$ cat src/rtl/vm1_vcram_pkg.sv
// vm1_vcram_pkg: constants, state encoding and byte-merge helper shared by the
// 1801VM1 register-RAM front-end controller and its forwarding sub-module.
package vm1_vcram_pkg;

  localparam int VCRAM_AW    = 6;
  localparam int VCRAM_DW    = 16;
  localparam int VCRAM_DEPTH = 64;

  typedef enum logic {
    ST_INIT,
    ST_RUN
  } vcram_state_e;

  // Per-byte select: bytes of upd whose enable bit is set replace bytes of base.
  function automatic logic [VCRAM_DW-1:0] byte_merge(
    input logic [VCRAM_DW-1:0] base,
    input logic [VCRAM_DW-1:0] upd,
    input logic [1:0]          be
  );
    byte_merge = {be[1] ? upd[15:8] : base[15:8],
                  be[0] ? upd[7:0]  : base[7:0]};
  endfunction

endpackage

$ cat src/rtl/vm1_vcram_fwd.sv
// vm1_vcram_fwd: read-after-write forwarding for one read port of the VCRAM.
// Captures the read address and both RAM write ports in the request cycle,
// then patches the (read-first) RAM output with those same-cycle writes.
// Port A bytes override port B bytes.
// Ports:
//   clock, reset        clock and synchronous active-high reset
//   rd_addr_i           address presented to this RAM port this cycle
//   wa_en_i/addr/be/data  committed write on RAM port A this cycle
//   wb_en_i/addr/data     committed write on RAM port B this cycle (full word)
//   q_i                 RAM read data (one cycle after rd_addr_i)
//   rdata_o             write-first read data
module vm1_vcram_fwd
  import vm1_vcram_pkg::*;
(
  input  logic                clock,
  input  logic                reset,
  input  logic [VCRAM_AW-1:0] rd_addr_i,
  input  logic                wa_en_i,
  input  logic [VCRAM_AW-1:0] wa_addr_i,
  input  logic [1:0]          wa_be_i,
  input  logic [VCRAM_DW-1:0] wa_data_i,
  input  logic                wb_en_i,
  input  logic [VCRAM_AW-1:0] wb_addr_i,
  input  logic [VCRAM_DW-1:0] wb_data_i,
  input  logic [VCRAM_DW-1:0] q_i,
  output logic [VCRAM_DW-1:0] rdata_o
);

  logic [VCRAM_AW-1:0] rd_addr_q;
  logic                wa_en_q, wb_en_q;
  logic [VCRAM_AW-1:0] wa_addr_q, wb_addr_q;
  logic [1:0]          wa_be_q;
  logic [VCRAM_DW-1:0] wa_data_q, wb_data_q;

  always_ff @(posedge clock) begin
    if (reset) begin
      wa_en_q <= 1'b0;
      wb_en_q <= 1'b0;
    end else begin
      wa_en_q <= wa_en_i;
      wb_en_q <= wb_en_i;
    end
    rd_addr_q <= rd_addr_i;
    wa_addr_q <= wa_addr_i;
    wa_be_q   <= wa_be_i;
    wa_data_q <= wa_data_i;
    wb_addr_q <= wb_addr_i;
    wb_data_q <= wb_data_i;
  end

  // B applied first so that A wins on any shared byte lane.
  always_comb begin
    rdata_o = q_i;
    if (wb_en_q && (wb_addr_q == rd_addr_q))
      rdata_o = byte_merge(rdata_o, wb_data_q, 2'b11);
    if (wa_en_q && (wa_addr_q == rd_addr_q))
      rdata_o = byte_merge(rdata_o, wa_data_q, wa_be_q);
  end

endmodule

$ cat src/rtl/vm1_vcram_ctl.sv
// vm1_vcram_ctl: front-end controller for the 1801VM1 64x16 dual-port
// register RAM. Clears the RAM with a 64-cycle sweep after reset, then passes
// core requests through, resolves same-address write collisions (port A wins
// per byte) and returns read data with a one-cycle valid strobe.
// Build option: define VM1_VCRAM_BYPASS_EN for write-first read forwarding.
// Ports:
//   clock, reset                       clock, synchronous active-high reset
//   ready                              sweep done, requests accepted
//   a_addr/a_be/a_wr/a_rd/a_wdata      port A request (byte-enabled writes)
//   a_rdata/a_rvalid                   port A read return
//   b_addr/b_wr/b_rd/b_wdata           port B request (full-word writes)
//   b_rdata/b_rvalid                   port B read return
//   ram_*                              RAM wrapper interface
module vm1_vcram_ctl
  import vm1_vcram_pkg::*;
(
  input  logic                clock,
  input  logic                reset,
  output logic                ready,
  input  logic [VCRAM_AW-1:0] a_addr,
  input  logic [1:0]          a_be,
  input  logic                a_wr,
  input  logic                a_rd,
  input  logic [VCRAM_DW-1:0] a_wdata,
  output logic [VCRAM_DW-1:0] a_rdata,
  output logic                a_rvalid,
  input  logic [VCRAM_AW-1:0] b_addr,
  input  logic                b_wr,
  input  logic                b_rd,
  input  logic [VCRAM_DW-1:0] b_wdata,
  output logic [VCRAM_DW-1:0] b_rdata,
  output logic                b_rvalid,
  output logic [VCRAM_AW-1:0] ram_address_a,
  output logic [VCRAM_AW-1:0] ram_address_b,
  output logic [1:0]          ram_byteena_a,
  output logic [VCRAM_DW-1:0] ram_data_a,
  output logic [VCRAM_DW-1:0] ram_data_b,
  output logic                ram_wren_a,
  output logic                ram_wren_b,
  input  logic [VCRAM_DW-1:0] ram_q_a,
  input  logic [VCRAM_DW-1:0] ram_q_b
);

  vcram_state_e        state_q, state_d;
  logic [VCRAM_AW-1:0] clr_cnt_q, clr_cnt_d;
  logic                a_rvalid_q, b_rvalid_q;
  logic                collide;

  assign collide = a_wr & b_wr & (a_addr == b_addr);

  always_ff @(posedge clock) begin
    if (reset) begin
      state_q   <= ST_INIT;
      clr_cnt_q <= '0;
    end else begin
      state_q   <= state_d;
      clr_cnt_q <= clr_cnt_d;
    end
  end

  always_comb begin
    state_d   = state_q;
    clr_cnt_d = clr_cnt_q;
    if (state_q == ST_INIT) begin
      clr_cnt_d = clr_cnt_q + 1'b1;
      if (clr_cnt_q == VCRAM_AW'(VCRAM_DEPTH - 1))
        state_d = ST_RUN;
    end
  end

  always_comb begin
    ready         = (state_q == ST_RUN);
    ram_address_a = a_addr;
    ram_address_b = b_addr;
    ram_byteena_a = a_be;
    ram_data_a    = a_wdata;
    ram_data_b    = b_wdata;
    ram_wren_a    = a_wr;
    ram_wren_b    = b_wr;
    if (state_q == ST_INIT) begin
      ram_address_a = clr_cnt_q;
      ram_wren_a    = 1'b1;
      ram_byteena_a = 2'b11;
      ram_data_a    = '0;
      ram_address_b = '0;
      ram_data_b    = '0;
      ram_wren_b    = 1'b0;
    end else if (collide) begin
      // Fold B's word into A's write so one full-word write lands.
      ram_wren_b    = 1'b0;
      ram_byteena_a = 2'b11;
      ram_data_a    = byte_merge(b_wdata, a_wdata, a_be);
    end
  end

  always_ff @(posedge clock) begin
    if (reset) begin
      a_rvalid_q <= 1'b0;
      b_rvalid_q <= 1'b0;
    end else begin
      a_rvalid_q <= a_rd & ready;
      b_rvalid_q <= b_rd & ready;
    end
  end

  assign a_rvalid = a_rvalid_q;
  assign b_rvalid = b_rvalid_q;

`ifdef VM1_VCRAM_BYPASS_EN
  vm1_vcram_fwd u_fwd_a (
    .clock     (clock),
    .reset     (reset),
    .rd_addr_i (ram_address_a),
    .wa_en_i   (ram_wren_a),
    .wa_addr_i (ram_address_a),
    .wa_be_i   (ram_byteena_a),
    .wa_data_i (ram_data_a),
    .wb_en_i   (ram_wren_b),
    .wb_addr_i (ram_address_b),
    .wb_data_i (ram_data_b),
    .q_i       (ram_q_a),
    .rdata_o   (a_rdata)
  );

  vm1_vcram_fwd u_fwd_b (
    .clock     (clock),
    .reset     (reset),
    .rd_addr_i (ram_address_b),
    .wa_en_i   (ram_wren_a),
    .wa_addr_i (ram_address_a),
    .wa_be_i   (ram_byteena_a),
    .wa_data_i (ram_data_a),
    .wb_en_i   (ram_wren_b),
    .wb_addr_i (ram_address_b),
    .wb_data_i (ram_data_b),
    .q_i       (ram_q_b),
    .rdata_o   (b_rdata)
  );
`else
  assign a_rdata = ram_q_a;
  assign b_rdata = ram_q_b;
`endif

endmodule

$ cat config.mk
export PLATFORM = ihp-sg13g2
export DESIGN_NAME = vm1_vcram_ctl
export DESIGN_NICKNAME = d
export VERILOG_FILES = /design/src/rtl/vm1_vcram_pkg.sv /design/src/rtl/vm1_vcram_fwd.sv /design/src/rtl/vm1_vcram_ctl.sv
export SDC_FILE = /design/constraint.sdc
export NUM_CORES = 1
export LEC_CHECK = 0
export BUFFER_PORTS_ARGS = -buffer_cell sg13g2_buf_2
export CORE_MARGIN = 24
export CORE_UTILIZATION = 36
export CTS_CLUSTER_DIAMETER = 40
export DETAILED_ROUTE_END_ITERATION = 8
export PLACE_DENSITY = 0.92
export SYNTH_ARGS = -nofsm -noshare
export SYNTH_HDL_FRONTEND = slang
export SYNTH_SLANG_ARGS = --single-unit
export TNS_END_PERCENT = 20
$ cat constraint.sdc
create_clock -name clock -period 2 [get_ports clock]
set_input_delay 0.3 -clock clock [delete_from_list [all_inputs] [get_ports clock]]
set_output_delay 0.3 -clock clock [all_outputs]
set_load 0.1 [all_outputs]
* Yosys cells after proc, flatten, opt, wreduce, memory -nomap -nowiden
Index checks and enable logic that the tools add are counted.
** Cells by class
- Add/subtract/negate cells :: 1
- Equal/unequal tests :: 2
- Mux-type cells :: 14
- Bitwise operators :: 4
** Operators with widths (number)
- 2-to-1 mux 16 bit :: 3
- 2-to-1 mux 8 bit :: 2
- 2-to-1 mux 6 bit :: 2
- adder 6 x 1 -> 6 bit, second input constant :: 1
- == test 6 bit :: 1
- == test 6 bit, second input constant :: 1
- 2-to-1 mux 1 bit :: 5
- bitwise AND 1 bit :: 4
- 2-to-1 mux 2 bit :: 2
** Storage, ports and cells
- Register bits after elaboration :: 9
- Bits of input ports :: 84
- Output and inout port bits :: 83
- Logic and storage cells :: 25

* Depth between registers and ports, before layout
- Depth after elaboration :: 4
- Gate-level depth with buffers :: 4
- Gate-level depth less buffers :: 4

* Least setup slack after synthesis
OpenSTA, ideal clock, no wires.
- Kind :: reg-to-output
- Start :: register state_q (netlist: ready)
- End :: output port ram_data_a[0]
- Data arrival time :: 1547 ps
- Required time :: 1700 ps
- Setup slack :: 153 ps
- Stages on the path, launching flop included :: 4
- Path buffers :: 1
- Cell sequence :: dfrbpq_1 > buf_4 > and2_1 > mux2_1
** On the way
- Cells in the longest elaborated chain, start to end :: 1
** RTL lines
- start, declared :: line vm1_vcram_ctl.sv:44 : vcram_state_e state_q, state_d;
- start signal, assigned :: line vm1_vcram_ctl.sv:56 : state_q <= state_d;
- 2-to-1 mux 16 bit :: line vm1_vcram_ctl.sv:80 : if (state_q == ST_INIT) begin
- end, declared :: line vm1_vcram_ctl.sv:36 : output logic [VCRAM_DW-1:0] ram_data_a,
No other way between the ends.

* Worst setup path after layout
- Start :: input port a_addr[3]
- End :: output port ram_data_a[15]
** On the way
- Cells in the longest elaborated chain, start to end :: 4
** RTL lines
- start, declared :: line vm1_vcram_ctl.sv:20 : input logic [VCRAM_AW-1:0] a_addr,
- == test 6 bit :: line vm1_vcram_ctl.sv:49 : assign collide = a_wr & b_wr & (a_addr == b_addr);
- bitwise AND 1 bit :: line vm1_vcram_ctl.sv:49
- 2-to-1 mux 16 bit :: line vm1_vcram_ctl.sv:88 : end else if (collide) begin
- 2-to-1 mux 16 bit :: line vm1_vcram_ctl.sv:80
No other way between the ends.

==> key figures <==
Synth
  – Post-Syn Area: 1910 um2
  – Synthesis Warnings: 1
  – Syn Area/Cell: approximately 13 um2
  – Post-Syn Instances: about 150
  – Register area share after synthesis: a little under a quarter
  – Post-synth cell types: 22
  – #FFs+latches synth: 9

Cells and area
  – Final cell count without fillers: between 200 and 250
  – Antenna fix cells: 0
  – Nets: about 320
  – Syn-to-layout area delta: 43.4%
  – Fillers: approximately 320
  – Layout cell share with drive strength beyond 1: a little under half
  – Post-Layout Inst Area: 2750 um2

Clocking
  – Cts repair resizes: 0
  – Post-CTS setup buffer count: 0
  – Level count of the clock H-tree: 1
  – Clock Pin Slew Worst Setup and Hold Paths: about 0.04 ns
  – Clock Tree Buf Depth: 2
  – CTS Root Buffer Type: buf_4
  – CTS buffer count: 3
  – CTS tree: done
  – Clock Sink Count: 9
  – Hold_buf cts: 0
  – Clk Latency, worst-skew pair: 0.17 ns

Timing
  – Max-fanout violation count: 0
  – RSZ-0062 raised after global routing: no
  – Fmax: 0.570 GHz
  – Slew HR: roughly nine tenths
  – Worst-Margin Slew: ~0.24 ns
  – Final hold viol count: 0
  – Final Critical Period: between 1.5 and 2 ns
  – Setup tns final: 0 ns
  – Setup violations, final: 0
  – Tcrit/Tclk final: 87.7%
  – Clock skew: ~0.0020 ns
  – Slew Limit Fails: 0

Setup path
  – Critical Path Sink Type: output pin
  – Worst setup SP type: input pin
  – Crit path kind: in -> out
  – FF-to-FF End: clr_cnt_q[4]
  – Worst-path fanout max: 8
  – Launching point of the worst reg2reg path: clr_cnt_q[0]
  – R2R cell count: 4
  – WP data required: 1.70 ns
  – Flop-to-flop setup slack: between 1 and 1.5 ns
  – Crit path DAT: 1.45 ns

Route
  – Drt wl/cell: roughly 26 um
  – DRC viols: 0
  – DR vias/cell: between 4 and 5
  – Routed WL: 6190 um
  – Drt pass-1 iters: 3
  – Via count: about 1.1k
  – Drt first-iter violations: 39
  – Antenna-violating nets left: 0

Placed design
  – Placed cells: about 230
  – DP Area: about 2700 um2
  – Routability congestion estimate: 0.593
  – Input/output buffers: roughly 100
  – DP Wirelength: ~5600 um

Hold path
  – Min-Delay Path Class: in -> reg
  – Hold Path Cell Cnt: 2
  – Worst Hold End: a_rvalid
  – Hold Path Origin: a_rd

Global route
  – Global route overflow: 0
  – Tot GR Track Use: between 5 and 6%
  – Largest net degree at the start of global routing: 9
  – Initial antenna violation count: 0
  – Vias in the first global route: between 1k and 1.5k
  – First-pass GRT wire length: 8580 um

Floorplanning
  – Die Footprint: about 15000 um2
  – Initial Utilization: between 30% and 40%
  – Die Y: 121 um
  – N_taps: 0
  – Io pins: roughly 170
  – Core area: roughly 4900 um2
  – # rows: 18
  – Die W: 121 um

Run status
  – Status: completed

Power and ir drop
  – Leakage power: about 0.15 uW
  – VDD IR max: approximately 1.1 mV
  – Total power: between 400 and 500 uW
  – Pwr per Cell Area: about 160 nW/um2

Job
  – Max-cap viol count: 0
-- final cells by class --
| cell class | instances | area, um2 | share of cell area, % |
|---|---|---|---|
| multi-input cells | 99 | 1160 | 42.4 |
| repair buffers | 114 | 1010 | 36.9 |
| flip-flops and latches | 9 | 441 | 16.1 |
| tie cells | 9 | 65.3 | 2.38 |
| clock buffers | 3 | 43.5 | 1.59 |
| inverters | 2 | 10.9 | 0.397 |
| clock inverters | 1 | 5.44 | 0.198 |
-- Yosys cell counts --
cell / number / area share [%]
xnor2_1: 7 / 5.3
o21ai_1: 1 / 0.47
buf_4: 3 / 2.3
mux2_1: 21 / 20
buf_1: 34 / 13
nor3_2: 2 / 1.7
and2_1: 41 / 19
a21o_1: 1 / 0.66
nand3b_1: 1 / 0.66
a21oi_1: 1 / 0.47
and3_1: 1 / 0.66
nor2b_1: 1 / 0.47
nor2_1: 8 / 3.0
nand4_1: 3 / 1.7
xor2_1: 4 / 3.0
inv_1: 2 / 0.57
or2_1: 2 / 0.95
nand3_1: 2 / 0.95
tiehi: 1 / 0.38
nor3_1: 1 / 0.47
dfrbpq_1: 9 / 23
nand2b_1: 2 / 0.95
-- sequential cells by signal, summed over array words and instances, names as in the netlist --
register	count
ready	1
a_rvalid	1
clr_cnt_q	6
b_rvalid	1
-- cell families after synthesis --
| kind of cell | share of synthesized area [%] |
|---|---|
| AOI/OAI and AO/OA | 1.61 |
| xor gates and xnor gates | 8.34 |
| and+or+nand+nor | 31.0 |
| muxes | 19.9 |
| DFF | 23.0 |
| other | 0.379 |
| buffers and inverters | 15.7 |
-- critical path, cell delays in order --
cell and delay, ns:
buf_2 0.06, xnor2_1 0.09, nand4_1 0.25, nor3_2 0.12
buf_1 0.22, mux2_1 0.22, buf_2 0.20
-- where the power goes --
group          total [uW]  switching, uW  internal, uW
sequential            254           4.31           249
clock                96.9           40.4          56.4
combinational        78.5           40.0          38.5
-- metrics by stage --
step / setup WS, ns / util (%) / hold slack, ns
after floorplan: 0.153 / - / 0.294
after global placement: 0.274 / 54.7 / 0.309
after detailed placement: 0.236 / 54.7 / 0.335
after CTS: 0.235 / 55.7 / 0.277
after global routing: 0.144 / 55.7 / 0.268
final: 0.246 / 55.7 / 0.280
-- worst max path at each step --
| stage | depth (start not counted) | slack (ns) | from | endpoint |
|---|---|---|---|---|
| 2_1_floorplan | 3 | 0.15 | ready | ram_data_a[0] |
| 3_3_place_gp | 7 | 0.27 | a_addr[3] | ram_data_a[11] |
| 3_5_place_dp | 7 | 0.24 | a_addr[3] | ram_data_a[15] |
| 4_1_cts | 7 | 0.24 | a_addr[3] | ram_data_a[15] |
| 5_1_grt | 7 | 0.14 | b_addr[3] | ram_data_a[15] |
| 6_report | 7 | 0.25 | a_addr[3] | ram_data_a[15] |
-- per-layer routing --
layer   global-route usage (%)  vias to the layer above  wire [um]
Metal5                       0                        -          0
Metal4                       0                        0         21
Metal3                    8.40                        8       2700
Metal2                    14.5                      487       3470
Metal1                       -                      622          -
-- placed cells by master, fill, tap and decap left out, drive strengths merged --
master,count
mux2,21
a21o,1
and3,1
or2,2
nand3,2
nor3,3
and2,41
dfrbpq,9
xor2,4
nand3b,1
o21ai,1
xnor2,7
nand2b,2
a21oi,1
nand4,3
nor2b,1
tiehi,9
nor2,8
inv,3
buf,117
Power figures use the tool's default switching activity.
